**src/rtl/ball_collision_detect.sv**
```systemverilog
`default_nettype none
// ============================================================================
//  Module   : ball_collision_detect
//  Purpose  : Pixel-coincidence collision detector for the ball game. It
//             watches per-pixel draw requests during a frame, latches sticky
//             hit flags, and on the frame boundary reports at most one ball
//             hit (shot vs. ball) plus a player hit as one-cycle pulses. It
//             also keeps a player invulnerability counter and a saturating
//             count of reported ball hits.
//  Ports    :
//    clk             in   pixel clock, rising edge
//    resetN          in   asynchronous active-low reset
//    startOfFrame    in   one-cycle frame-boundary pulse (REPORT event)
//    gameActive      in   enables detection and reporting
//    hugeBallRequest in   huge ball pixel drawing
//    bigBall1Request in   big ball 1 pixel drawing
//    bigBall2Request in   big ball 2 pixel drawing
//    ballRequest     in   OR of all ball requests
//    shotRequest     in   shot (rope) pixel drawing
//    playerRequest   in   player pixel drawing
//    hugeBallHit     out  pulse: shot hit huge ball last frame
//    bigBall1Hit     out  pulse: shot hit big ball 1 last frame
//    bigBall2Hit     out  pulse: shot hit big ball 2 last frame
//    shotConsumed    out  pulse with any ball hit pulse
//    playerHit       out  pulse: player touched a ball last frame
//    invulnerable    out  high while invulnerability counter nonzero
//    hitCount[7:0]   out  reported ball hits since reset, saturating
//  Revision : 1.0 - initial release
// ============================================================================
module ball_collision_detect #(
    parameter int INVULN_FRAMES = 60
) (
    input  logic       clk,
    input  logic       resetN,
    input  logic       startOfFrame,
    input  logic       gameActive,
    input  logic       hugeBallRequest,
    input  logic       bigBall1Request,
    input  logic       bigBall2Request,
    input  logic       ballRequest,
    input  logic       shotRequest,
    input  logic       playerRequest,
    output logic       hugeBallHit,
    output logic       bigBall1Hit,
    output logic       bigBall2Hit,
    output logic       shotConsumed,
    output logic       playerHit,
    output logic       invulnerable,
    output logic [7:0] hitCount
);

    localparam logic [7:0] c_INVULN_LOAD = 8'(INVULN_FRAMES);
    localparam logic [7:0] c_COUNT_MAX   = 8'hFF;

    // Sticky per-frame flags
    logic fHuge_q, fHuge_d;
    logic fBig1_q, fBig1_d;
    logic fBig2_q, fBig2_d;
    logic fPlayer_q, fPlayer_d;

    // Registered outputs
    logic       hugeHit_q, hugeHit_d;
    logic       big1Hit_q, big1Hit_d;
    logic       big2Hit_q, big2Hit_d;
    logic       consumed_q, consumed_d;
    logic       playerHit_q, playerHit_d;
    logic       invuln_q, invuln_d;
    logic [7:0] invCnt_q, invCnt_d;
    logic [7:0] hitCnt_q, hitCnt_d;

    // Same-cycle coincidences; the player test is masked while invulnerable
    logic w_cHuge, w_cBig1, w_cBig2, w_cPlayer;
    // Reporting decisions for this REPORT edge
    logic w_report, w_repHuge, w_repBig1, w_repBig2, w_repBall, w_repPlayer;

    assign w_cHuge   = gameActive & shotRequest & hugeBallRequest;
    assign w_cBig1   = gameActive & shotRequest & bigBall1Request;
    assign w_cBig2   = gameActive & shotRequest & bigBall2Request;
    assign w_cPlayer = gameActive & ~invuln_q & playerRequest & ballRequest;

    // Reporting only happens when the game is running; an inactive frame
    // boundary still clears the flags (see flag next-state below).
    assign w_report    = startOfFrame & gameActive;
    // One ball hit per frame, same priority as drawing: big1 > big2 > huge
    assign w_repBig1   = w_report & fBig1_q;
    assign w_repBig2   = w_report & fBig2_q & ~fBig1_q;
    assign w_repHuge   = w_report & fHuge_q & ~fBig1_q & ~fBig2_q;
    assign w_repBall   = w_repBig1 | w_repBig2 | w_repHuge;
    assign w_repPlayer = w_report & fPlayer_q;

    always_comb begin
        // On the frame boundary the old flags are dropped and only the
        // coincidence in the boundary cycle itself seeds the new frame.
        if (startOfFrame) begin
            fHuge_d   = w_cHuge;
            fBig1_d   = w_cBig1;
            fBig2_d   = w_cBig2;
            fPlayer_d = w_cPlayer;
        end else begin
            fHuge_d   = fHuge_q   | w_cHuge;
            fBig1_d   = fBig1_q   | w_cBig1;
            fBig2_d   = fBig2_q   | w_cBig2;
            fPlayer_d = fPlayer_q | w_cPlayer;
        end

        hugeHit_d   = w_repHuge;
        big1Hit_d   = w_repBig1;
        big2Hit_d   = w_repBig2;
        consumed_d  = w_repBall;
        playerHit_d = w_repPlayer;

        invCnt_d = invCnt_q;
        if (w_repPlayer) begin
            invCnt_d = c_INVULN_LOAD;
        end else if (w_report && (invCnt_q != 8'd0)) begin
            invCnt_d = invCnt_q - 8'd1;
        end
        invuln_d = (invCnt_d != 8'd0);

        hitCnt_d = hitCnt_q;
        if (w_repBall && (hitCnt_q != c_COUNT_MAX)) begin
            hitCnt_d = hitCnt_q + 8'd1;
        end
    end

    always_ff @(posedge clk or negedge resetN) begin
        if (!resetN) begin
            fHuge_q     <= 1'b0;
            fBig1_q     <= 1'b0;
            fBig2_q     <= 1'b0;
            fPlayer_q   <= 1'b0;
            hugeHit_q   <= 1'b0;
            big1Hit_q   <= 1'b0;
            big2Hit_q   <= 1'b0;
            consumed_q  <= 1'b0;
            playerHit_q <= 1'b0;
            invuln_q    <= 1'b0;
            invCnt_q    <= 8'd0;
            hitCnt_q    <= 8'd0;
        end else begin
            fHuge_q     <= fHuge_d;
            fBig1_q     <= fBig1_d;
            fBig2_q     <= fBig2_d;
            fPlayer_q   <= fPlayer_d;
            hugeHit_q   <= hugeHit_d;
            big1Hit_q   <= big1Hit_d;
            big2Hit_q   <= big2Hit_d;
            consumed_q  <= consumed_d;
            playerHit_q <= playerHit_d;
            invuln_q    <= invuln_d;
            invCnt_q    <= invCnt_d;
            hitCnt_q    <= hitCnt_d;
        end
    end

    assign hugeBallHit  = hugeHit_q;
    assign bigBall1Hit  = big1Hit_q;
    assign bigBall2Hit  = big2Hit_q;
    assign shotConsumed = consumed_q;
    assign playerHit    = playerHit_q;
    assign invulnerable = invuln_q;
    assign hitCount     = hitCnt_q;

endmodule
`default_nettype wire
```
**config.mk**
```make
export PLATFORM = asap7
export DESIGN_NAME = ball_collision_detect
export DESIGN_NICKNAME = d
export VERILOG_FILES = /design/src/rtl/ball_collision_detect.sv
export SDC_FILE = /design/constraint.sdc
export NUM_CORES = 1
export LEC_CHECK = 0
export BUFFER_PORTS_ARGS = -buffer_cell BUFx4_ASAP7_75t_R
export CORE_MARGIN = 1.2
export CORE_UTILIZATION = 53
export CORNER = BC
export DETAILED_ROUTE_END_ITERATION = 12
export GPL_TIMING_DRIVEN = 0
export HOLD_SLACK_MARGIN = 6.0
export PLACE_DENSITY = 0.74
export SETUP_SLACK_MARGIN = 5.0
export SYNTH_ARGS = -nofsm -noshare
export SYNTH_HDL_FRONTEND = slang
export SYNTH_SLANG_ARGS = --single-unit
```
**constraint.sdc**
```tcl
# times in ps, capacitances in fF
create_clock -name clk -period 190 [get_ports clk]
set_input_delay 9.5 -clock clk [delete_from_list [all_inputs] [get_ports clk]]
set_output_delay 9.5 -clock clk [all_outputs]
set_load 5 [all_outputs]
```
==> impl_metrics.ini, run 1 <==
[critical_path]
cp-start-kind = register
critical_path.endpoint_type = register
cp.arrival_ps = 204
critical_path_buf_inv_count = 0
worst-setup-path-type = reg2reg
path_max_fanout = 5
critPathMaxStageDelay_ps = 58
required_ps = 214
worst_path_dominant_cell_family = simple AND/OR/NAND/NOR gates
worst_path_max_delay_cell = DFFASRHQNx1_ASAP7_75t_R
worstPathCellList = AND3x1 > OR5x1 > OR3x1 > XNOR2x2

[die]
dieArea_um2 = 70.6
io-pin-count = 24
start_util = 0.567
site_rows = 21
die_w_um = 8.40
dieHeight_um = 8.40
placeableCoreArea_um2 = 33.7

[clock_network]
clk_transition_reported_paths_ps = 34
clock_sink_count = 26
worstSkewPairLatency_ps = 38
clock_tree.root_cell = BUFx2_ASAP7_75t_R
tritoncts_clock_tree = done
clockBufferDepth = 2
cts_resized = 0
tritoncts_buffer_count = 3
cts_htree_levels = 1
cts.repair_timing.setup_buffer_count = 0

[synth]
synth-adder-area-share = 0
synthSimpleGateAreaFrac = 0.207
synth.lib_cells_used.distinct = 31
postSynthRegisterBits = 26
synthFlopType = DFFASRHQNx1_ASAP7_75t_R
post_synthesis_share_of_cell_area_spent_on_xor_and_xnor_gates = 0.0703
mappedNetlistArea_um2 = 19.1
compound_cell_area_share_of_the_yosys_netlist = 0.125
async_flop_share = 1.00
synthesis.instances = 124
synth.area.top_cells = DFFASRHQNx1_ASAP7_75t_R, INVx1_ASAP7_75t_R, AO21x1_ASAP7_75t_R
dominant_combinational_cell_family_by_area_after_synthesis = simple AND/OR/NAND/NOR gates
ys_seq_area_frac = 0.516
synth_top_area_share = 0.516
synth.avg_cell_area_um2 = 0.154
ys.warnings.count = 1
synth_area_leader = DFFASRHQNx1_ASAP7_75t_R

[run_status]
status = finished clean

[sta]
tightestPinTransition_ps = 84.2
fin_worst_skew_ps = 4.32
final-setup-viol-count = 0
finalHoldWorstSlack_ps = 7.65
slew_headroom = 0.737
final-max-slew-violation-count = 0
clock.fmax_mhz = 5550
post-route-min-period_ps = 180
rsz0062_at_grt = false
finalSetupTns_ps = 0
total_count_of_hold_check_failures_in_the_final_report = 0
post-route-period-util = 0.949

[detailed_routing]
drt_iter0_markers = 19
final_antenna_net_count = 0
drt_wl_total_um = 339
via_total_after_detailed_routing = 1356
drt_first_pass_iters = 2
m4_length_um = 33
via_per_inst = 5.79
detailroute.wirelength.m3_um = 171
remaining_drc_errors = 0
wl_m2_um = 114
wl_per_cell_um = 1.45

[global_routing]
gr-usage-all-layers = 0.0625
globalRoute.totalOverflow = 0
maximum_number_of_pins_on_one_net_before_global_route_repair = 27
first_global_vias = 1289
global_route_wire_length_before_repair_um = 568

[pwr]
fin_total_pwr_w = 0.000736
cellLeakagePower_nw = 12.4
irDropWorstVdd_v = 0.00652
power_density_nw_per_um2 = 29200

[run]
cap_viol_max_count = 0

[placed_design]
hpwlAfterDp_um = 260
gpl.final_weighted_congestion = 0.505
post_dp_cell_area_um2 = 23.6
port_buffers = 22
place_inst = 213

[layout]
final_cell_count_no_fill = 234
layout-area-overhead-vs-synth_pct = 31.9
finalInstanceArea_um2 = 25.2
final_net_count = 203
layout-drive-gt1-share = 0.339
antenna_cells = 0

[worst_hold_path]
hold_path.class = in2async
## cells by family (layout without fill, tap and decap cells)
| group | after synthesis | in the layout |
|---|---|---|
| and+or+nand+nor | 38 | 38 |
| buffers and inverters | 29 | 72 |
| DFF | 26 | 26 |
| AOI/OAI and AO/OA | 22 | 22 |
| xor gates and xnor gates | 8 | 8 |
| other | 1 | 26 |
## synthesized netlist by cell type (2+ instances only)
cell type,number
DFFASRHQNx1_ASAP7_75t_R,26
INVx1_ASAP7_75t_R,25
AO21x1_ASAP7_75t_R,8
NOR2x1_ASAP7_75t_R,5
AND3x1_ASAP7_75t_R,4
AND4x1_ASAP7_75t_R,4
OA21x2_ASAP7_75t_R,4
OR3x1_ASAP7_75t_R,4
OR4x1_ASAP7_75t_R,4
XNOR2x1_ASAP7_75t_R,4
XNOR2x2_ASAP7_75t_R,4
AND4x2_ASAP7_75t_R,3
AO32x1_ASAP7_75t_R,3
NAND2x1_ASAP7_75t_R,3
OAI21x1_ASAP7_75t_R,3
AND2x2_ASAP7_75t_R,2
AOI211x1_ASAP7_75t_R,2
BUFx3_ASAP7_75t_R,2
OR5x1_ASAP7_75t_R,2
## placed cells by master (no fill, tap or decap), types with 2 or more instances in the layout
master	instances
OR5x1_ASAP7_75t_R	2
BUFx4_ASAP7_75t_R	22
AND4x2_ASAP7_75t_R	3
OAI21x1_ASAP7_75t_R	3
XNOR2x1_ASAP7_75t_R	4
OA21x2_ASAP7_75t_R	4
AO21x1_ASAP7_75t_R	8
TIEHIx1_ASAP7_75t_R	26
XNOR2x2_ASAP7_75t_R	4
AO32x1_ASAP7_75t_R	3
INVx1_ASAP7_75t_R	25
DFFASRHQNx1_ASAP7_75t_R	26
AND2x2_ASAP7_75t_R	2
AND3x1_ASAP7_75t_R	4
BUFx3_ASAP7_75t_R	2
NAND2x1_ASAP7_75t_R	3
BUFx2_ASAP7_75t_R	20
AND4x1_ASAP7_75t_R	4
NOR2x1_ASAP7_75t_R	5
AOI211x1_ASAP7_75t_R	2
OR3x1_ASAP7_75t_R	4
OR4x1_ASAP7_75t_R	4
## tightest hold or removal path, cell delays in order
cell and delay, ps:
BUFx2_ASAP7_75t_R 10, BUFx4_ASAP7_75t_R 16, BUFx2_ASAP7_75t_R 38
## per-stage QoR
stage,util,setup WS (ps)
floorplan,-,24.3
global placement,0.702,17.7
detailed placement,0.702,14.1
CTS,0.748,9.15
global route,0.748,5.52
finish,0.748,9.77
## state kept, by name (all words and copies together) (netlist names)
| signal | count |
|---|---|
| fBig2_q | 1 |
| playerHit | 1 |
| invCnt_q | 8 |
| bigBall2Hit | 1 |
| fPlayer_q | 1 |
| hitCount | 8 |
| fBig1_q | 1 |
| fHuge_q | 1 |
| invulnerable | 1 |
| bigBall1Hit | 1 |
| hugeBallHit | 1 |
| shotConsumed | 1 |
## area by class of cell
type / instances / area (µm²)
Tap cell: 42 / 1.22
Tie cell: 26 / 1.14
Fill cell: 167 / 8.50
Sequential cell: 26 / 9.86
Buffer: 3 / 0.321
Timing Repair Buffer: 39 / 3.48
Inverter: 26 / 1.18
Clock buffer: 3 / 0.219
Clock inverter: 1 / 0.0729
Multi-Input combinational cell: 68 / 7.68
## final timing paths
kind                              start     endpoint  slack [ps]  cells past startpoint
max reg2reg                     fBig1_q  hitCount[4]          10                      4
min                              resetN  hitCount[1]           8                      3
max in group asynchronous        resetN  hitCount[4]         163                      3
max                             fBig1_q  hitCount[4]          10                      4
min reg2reg                 hitCount[7]  hitCount[7]          42                      1
min in group clk           startOfFrame  bigBall1Hit           9                      4
## where the power goes
part	internal [W]	switching, W
Sequential	0.000252	0.0000766
Combinational	0.000159	0.000160
Clock	0.0000248	0.0000627
## layer usage
layer,vias up,share of wire,global-route usage
M1,518,-,-
M5,0,0.056,0.0268
M4,16,0.097,0.0173
M2,747,0.34,0.132
M7,-,0,0
M6,0,0,0
M3,75,0.50,0.131
## timing repair
item,4_1_cts,5_1_grt
hold buffers,17,0
hold endpoints to repair,34,0
endpoints found under the setup margin,0,1
Power figures use the tool's default switching activity.
==> inputs of run 2 (changes only) <==
--- a/config.mk
+++ b/config.mk
@@ -5,6 +5,7 @@
 export SDC_FILE = /design/constraint.sdc
 export NUM_CORES = 1
 export LEC_CHECK = 0
+export ABC_AREA = 1
 export BUFFER_PORTS_ARGS = -buffer_cell BUFx4_ASAP7_75t_R
 export CORE_MARGIN = 1.2
 export CORE_UTILIZATION = 53
@@ -12,7 +13,7 @@
 export DETAILED_ROUTE_END_ITERATION = 12
 export GPL_TIMING_DRIVEN = 0
 export HOLD_SLACK_MARGIN = 6.0
-export PLACE_DENSITY = 0.74
+export PLACE_DENSITY = 0.78
 export SETUP_SLACK_MARGIN = 5.0
 export SYNTH_ARGS = -nofsm -noshare
 export SYNTH_HDL_FRONTEND = slang
==> run 2 against run 1 <==
Net effect:
- count of clock-buffer cells in the layout is the same
- final cell count grew 25%
- critical path depth grew 3
- core utilization grew 2.5 points
- sequential power shrank 12%
- largest cell class is now multi-input combinational cells
- highest routed layer unchanged
==> impl_metrics.ini, run 2 <==
[global_routing]
first_global_vias = 1555
maximum_number_of_pins_on_one_net_before_global_route_repair = 27
global_route_wire_length_before_repair_um = 672
globalRoute.totalOverflow = 0
gr-usage-all-layers = 0.0664

[placed_design]
post_dp_cell_area_um2 = 26.3
port_buffers = 23
gpl.final_weighted_congestion = 0.524
hpwlAfterDp_um = 281
post-place-ws_ps = -4.25

[layout]
combined_area_of_the_multi_input_logic_cells_um2 = 9.96
finalInstanceArea_um2 = 30.3
fill_cells = 166
finalCoreUtilization = 0.773
seqCellArea_um2 = 9.86
layout-drive-gt1-share = 0.401
final_net_count = 258
layout-area-overhead-vs-synth_pct = 41.2
antenna_cells = 0
most-common-layout-cells = INVx1_ASAP7_75t_R, BUFx3_ASAP7_75t_R, DFFASRHQNx1_ASAP7_75t_R, TIEHIx1_ASAP7_75t_R, BUFx4_ASAP7_75t_R

[synth]
mappedNetlistArea_um2 = 21.5
ys_seq_area_frac = 0.459
async_flop_share = 1.00
ys_top_cells_by_count = INVx1_ASAP7_75t_R, DFFASRHQNx1_ASAP7_75t_R, NAND2x1_ASAP7_75t_R, OAI21x1_ASAP7_75t_R, NOR2x1_ASAP7_75t_R
postSynthRegisterBits = 26
synthesis.instances = 152
synthSimpleGateAreaFrac = 0.236
synth.avg_cell_area_um2 = 0.141
synth_top_area_share = 0.459
synth.area.top_cells = DFFASRHQNx1_ASAP7_75t_R, NAND2x1_ASAP7_75t_R, OAI21x1_ASAP7_75t_R
post_synthesis_share_of_cell_area_spent_on_xor_and_xnor_gates = 0.0530
synth.lib_cells_used.distinct = 27
compound_cell_area_share_of_the_yosys_netlist = 0.169
synthFlopType = DFFASRHQNx1_ASAP7_75t_R
ys.warnings.count = 1
most_frequent_cell_after_synthesis = INVx1_ASAP7_75t_R
synth-adder-area-share = 0
dominant_combinational_cell_family_by_area_after_synthesis = simple AND/OR/NAND/NOR gates
synth_area_leader = DFFASRHQNx1_ASAP7_75t_R

[die]
dieArea_um2 = 76.8
die_w_um = 8.77
placeableCoreArea_um2 = 39.2
dieHeight_um = 8.77
start_util = 0.547
io-pin-count = 24
site_rows = 23

[pwr]
cellInternalPower_w = 0.000531
cellLeakagePower_nw = 16.6
power_switching_share = 0.428
irDropWorstVdd_v = 0.0116
power_density_nw_per_um2 = 30600
power.share.combinational = 0.591
p_clk_frac = 0.097
netSwitchingPower_w = 0.000397
share_seq_of_total_power = 0.313

[detailed_routing]
via_total_after_detailed_routing = 1583
via_per_inst = 5.40
wl_m2_um = 144
final_antenna_net_count = 0
drt_iter0_markers = 10
drt_first_pass_iters = 2
wl_per_cell_um = 1.36
drt_wl_total_um = 398
detailroute.wirelength.m3_um = 215
remaining_drc_errors = 0
m4_length_um = 26

[sta]
slew_headroom = 0.736
final-setup-viol-count = 0
finalHoldWorstSlack_ps = 6.83
finalSetupTns_ps = 0
post-route-min-period_ps = 182
rsz0062_at_grt = true
worst_slack_ps = 7.96
post-route-period-util = 0.958
tightestPinTransition_ps = 84.5
fin_worst_skew_ps = 3.94
total_count_of_hold_check_failures_in_the_final_report = 0
final-max-slew-violation-count = 0
clock.fmax_mhz = 5490

[critical_path]
cp-start-kind = register
ff2ff_setup_slack_ps = 8
required_ps = 217
cp.arrival_ps = 209
worst_r2r_path_depth = 7
worst-setup-path-type = reg2reg
path_max_fanout = 5
critical_path.endpoint_type = register

[clock_network]
clock_tree.root_cell = BUFx2_ASAP7_75t_R
clk_transition_reported_paths_ps = 32
clock_sink_count = 26
tritoncts_buffer_count = 3
tritoncts_clock_tree = done
cts_htree_levels = 1
clockBufferDepth = 2
worstSkewPairLatency_ps = 38

[worst_hold_path]
hold_path.class = in2async

[run_status]
status = finished clean

[run]
cap_viol_max_count = 0
-- run 2: cell types whose count changed after synthesis, moves of 6 or more --
| cell | change |
|---|---|
| AOI21x1_ASAP7_75t_R | +7 |
| OAI21x1_ASAP7_75t_R | +11 |
| NAND2x1_ASAP7_75t_R | +18 |
| INVx1_ASAP7_75t_R | +6 |
-- run 2: per-layer routing --
metal | global-route usage | vias to the layer above | part of all wire
M3 | 0.149 | 80 | 0.54
M4 | 0.0128 | 17 | 0.065
M2 | 0.137 | 851 | 0.36
M1 | - | 635 | -
M5 | 0.0211 | 0 | 0.030
M6 | 0 | 0 | 0
M7 | 0 | - | 0
-- run 2: what timing repair did --
item / in CTS / in global routing
setup buffers: 9 / 18
setup endpoints to repair: 8 / 2
hold buffers: 16 / 0
pin swaps: 1 / 8
gates resized for setup: 1 / 3
endpoints found under the hold margin: 31 / 0
-- run 2: area by class of cell --
cell class,instances,share of cell area
Buffer,2,0.00962
Clock buffer,3,0.00721
Clock inverter,1,0.00240
Inverter,33,0.0519
Multi-Input combinational cell,90,0.328
Sequential cell,26,0.325
Tap cell,46,0.0442
Tie cell,26,0.0375
Timing Repair Buffer,66,0.194
-- run 2: power groups by stage --
stage                     Clock (W)  Combinational, W  Sequential, W
after floorplan                   0          0.000350       0.000308
after global placement            0          0.000424       0.000313
after detailed placement          0          0.000430       0.000314
after CTS                 0.0000915          0.000506       0.000293
after global routing      0.0000961          0.000572       0.000294
final                     0.0000900          0.000548       0.000290
-- run 2: final timing paths --
path                              startpoint      endpoint
max in group asynchronous             resetN   invCnt_q[3]
worst max-delay path             invCnt_q[7]  invulnerable
worst max register to register   invCnt_q[7]  invulnerable
min in group clk                startOfFrame   bigBall1Hit
worst min register to register       fBig2_q   hugeBallHit
worst min-delay path                  resetN       fHuge_q
-- run 2: cells by family after synthesis --
kind of cell,Yosys count
AND/OR/NAND/NOR,52
buffers and inverters,35
AO/OA/AOI/OAI,31
flip-flops,26
XOR/XNOR,7
other,1
-- run 2: worst max-delay path: stages, from the launching register on --
cell                     delay, ps
DFFASRHQNx1_ASAP7_75t_R         51
NAND2x1_ASAP7_75t_R             21
NOR2x1_ASAP7_75t_R              22
AOI21x1_ASAP7_75t_R             24
AOI21x1_ASAP7_75t_R             15
NAND3x1_ASAP7_75t_R             17
NOR2x1_ASAP7_75t_R              12
NAND2x1_ASAP7_75t_R              9
-- run 2: stage by stage --
step           cells  total power, W
3_5_place_dp     246        0.000744
2_1_floorplan    177        0.000658
5_1_grt          293        0.000963
3_3_place_gp     246        0.000737
4_1_cts          275        0.000890
6_report         293        0.000928
==> inputs of run 3 (changes only) <==
--- a/config.mk
+++ b/config.mk
@@ -8,12 +8,12 @@
 export ABC_AREA = 1
 export BUFFER_PORTS_ARGS = -buffer_cell BUFx4_ASAP7_75t_R
 export CORE_MARGIN = 1.2
-export CORE_UTILIZATION = 53
+export CORE_UTILIZATION = 50
 export CORNER = BC
 export DETAILED_ROUTE_END_ITERATION = 12
 export GPL_TIMING_DRIVEN = 0
 export HOLD_SLACK_MARGIN = 6.0
-export PLACE_DENSITY = 0.78
+export PLACE_DENSITY = 0.75
 export SETUP_SLACK_MARGIN = 5.0
 export SYNTH_ARGS = -nofsm -noshare
 export SYNTH_HDL_FRONTEND = slang
==> constraint.sdc (replaced) <==
# times in ps, capacitances in fF
create_clock -name clk -period 220 [get_ports clk]
set_input_delay 11 -clock clk [delete_from_list [all_inputs] [get_ports clk]]
set_output_delay 11 -clock clk [all_outputs]
set_load 5 [all_outputs]
==> run 3 against run 2 <==
Net effect:
- wire length fell by 10%
- critical path depth did not move
- non-clock buffer count fell by 27
- die area rose by 4.3%
- sequential cell count did not move
- critical endpoint is now hitCount[0]
- largest power group unchanged
==> impl_metrics.ini, run 3 (synthesis results as in run 2) <==
[sta]
slew_headroom = 0.735
total_count_of_hold_check_failures_in_the_final_report = 0
post-route-min-period_ps = 203
finalHoldWorstSlack_ps = 6.75
post-route-period-util = 0.923
tightestPinTransition_ps = 84.9
rsz0062_at_grt = false
fin_worst_skew_ps = 4.81
finalSetupTns_ps = 0
clock.fmax_mhz = 4920
final-setup-viol-count = 0
final-max-slew-violation-count = 0

[critical_path]
worst_path_max_delay_cell = DFFASRHQNx1_ASAP7_75t_R
worstPathCellList = NOR2x1 > AND2x2 > AND4x1 > BUFx2 > OR2x2 > BUFx6f > XOR2x1
path_max_fanout = 7
timing.critical_path.depth = 7
critical_path.endpoint_type = register
cp-start-kind = register
critPathMaxStageDelay_ps = 59
critical_path_buf_inv_count = 2
worst-setup-path-type = reg2reg
cp.arrival_ps = 229
worst_r2r_path_depth = 7
worst_path_dominant_cell_family = simple AND/OR/NAND/NOR gates
required_ps = 246

[placed_design]
hpwlAfterDp_um = 275
port_buffers = 23
gpl.final_weighted_congestion = 0.504
place_inst = 246

[clock_network]
tritoncts_buffer_count = 3
count_of_hold_fix_buffers_inserted_at_cts = 16
clk_transition_reported_paths_ps = 34
cts_resized = 0
clock_sink_count = 26
cts_htree_levels = 1
worstSkewPairLatency_ps = 38
clock_tree.root_cell = BUFx2_ASAP7_75t_R
clockBufferDepth = 2
tritoncts_clock_tree = done
cts.repair_timing.setup_buffer_count = 0

[run_status]
status = finished clean

[die]
site_rows = 23
io-pin-count = 24
placeableCoreArea_um2 = 40.2
start_util = 0.534
die_w_um = 8.95
dieArea_um2 = 80.2
dieHeight_um = 8.95

[pwr]
irDropWorstVdd_v = 0.00996
netSwitchingPower_w = 0.000316
cellInternalPower_w = 0.000415
power_switching_share = 0.432
cellLeakagePower_nw = 13.9
share_seq_of_total_power = 0.362
power_density_nw_per_um2 = 26300
p_clk_frac = 0.127
power.share.combinational = 0.511

[global_routing]
maximum_number_of_pins_on_one_net_before_global_route_repair = 27
globalRoute.totalOverflow = 0
first_global_vias = 1412
global_route_wire_length_before_repair_um = 639
gr-usage-all-layers = 0.0618

[layout]
antenna_cells = 0
finalCoreUtilization = 0.691
layout-drive-gt1-share = 0.300
commonest_non_fill_non_tap_cell_in_the_layout = INVx1_ASAP7_75t_R
most-common-layout-cells = INVx1_ASAP7_75t_R, DFFASRHQNx1_ASAP7_75t_R, TIEHIx1_ASAP7_75t_R
final_net_count = 231
final_cell_count_no_fill = 266
layout-area-overhead-vs-synth_pct = 29.5

[detailed_routing]
final_antenna_net_count = 0
drt_first_pass_iters = 2
via_total_after_detailed_routing = 1474
wl_per_cell_um = 1.34
remaining_drc_errors = 0
via_per_inst = 5.54
drt_iter0_markers = 9
drt_wl_total_um = 357

[worst_hold_path]
hold_path.class = in2async

[run]
cap_viol_max_count = 0
[run 3: cell types whose count changed in the layout (fill, tap and decap cells not counted), sizes merged]
cell	before	now
INV	34	33
BUF	71	45
[run 3: routing by layer]
| metal | part of all wire | track usage | vias up | routed length (µm) |
|---|---|---|---|---|
| M6 | 0 | 0 | 0 | 0 |
| M3 | 0.52 | 0.126 | 84 | 185 |
| M5 | 0.050 | 0.0228 | 0 | 18 |
| M7 | 0 | 0 | - | 0 |
| M1 | - | - | 581 | - |
| M2 | 0.36 | 0.138 | 790 | 127 |
| M4 | 0.076 | 0.0136 | 19 | 27 |
[run 3: worst min-delay path, cell delays in order]
cell and delay [ps]:
BUFx2_ASAP7_75t_R 10, BUFx4_ASAP7_75t_R 16, BUFx2_ASAP7_75t_R 39
[run 3: worst paths after layout]
path,slack (ps),end,from
setup / recovery,17,hitCount[0],hitCount[0]
hold / removal,7,fBig2_q,resetN
setup reg to reg,17,hitCount[0],hitCount[0]
hold reg to reg,48,hugeBallHit,fBig2_q
max in group asynchronous,189,hitCount[1],resetN
min in group clk,13,bigBall1Hit,startOfFrame
[run 3: power by group through the flow]
stage           Clock, W  Combinational [W]  Sequential [W]
2_1_floorplan          0           0.000302        0.000264
3_3_place_gp           0           0.000365        0.000268
3_5_place_dp           0           0.000370        0.000270
4_1_cts        0.0000928           0.000377        0.000265
5_1_grt        0.0000983           0.000394        0.000269
6_report       0.0000927           0.000374        0.000264
[run 3: area by class of cell]
type | count | area (µm²)
multi-input cells | 90 | 9.84
flip-flops and latches | 26 | 9.86
clock buffers | 4 | 0.394
inverters | 33 | 1.52
tie cells | 26 | 1.14
fillers | 217 | 12.4
plain buffers | 2 | 0.219
repair buffers | 39 | 3.51
well taps | 46 | 1.34
[run 3: stage by stage]
stage          setup slack, ps  total power, W  cell area (µm²)
2_1_floorplan             17.9        0.000566             22.6
3_3_place_gp              22.7        0.000632             26.3
3_5_place_dp              19.9        0.000640             26.3
4_1_cts                   16.9        0.000734             27.8
5_1_grt                   10.3        0.000762             27.8
6_report                  16.9        0.000731             27.8
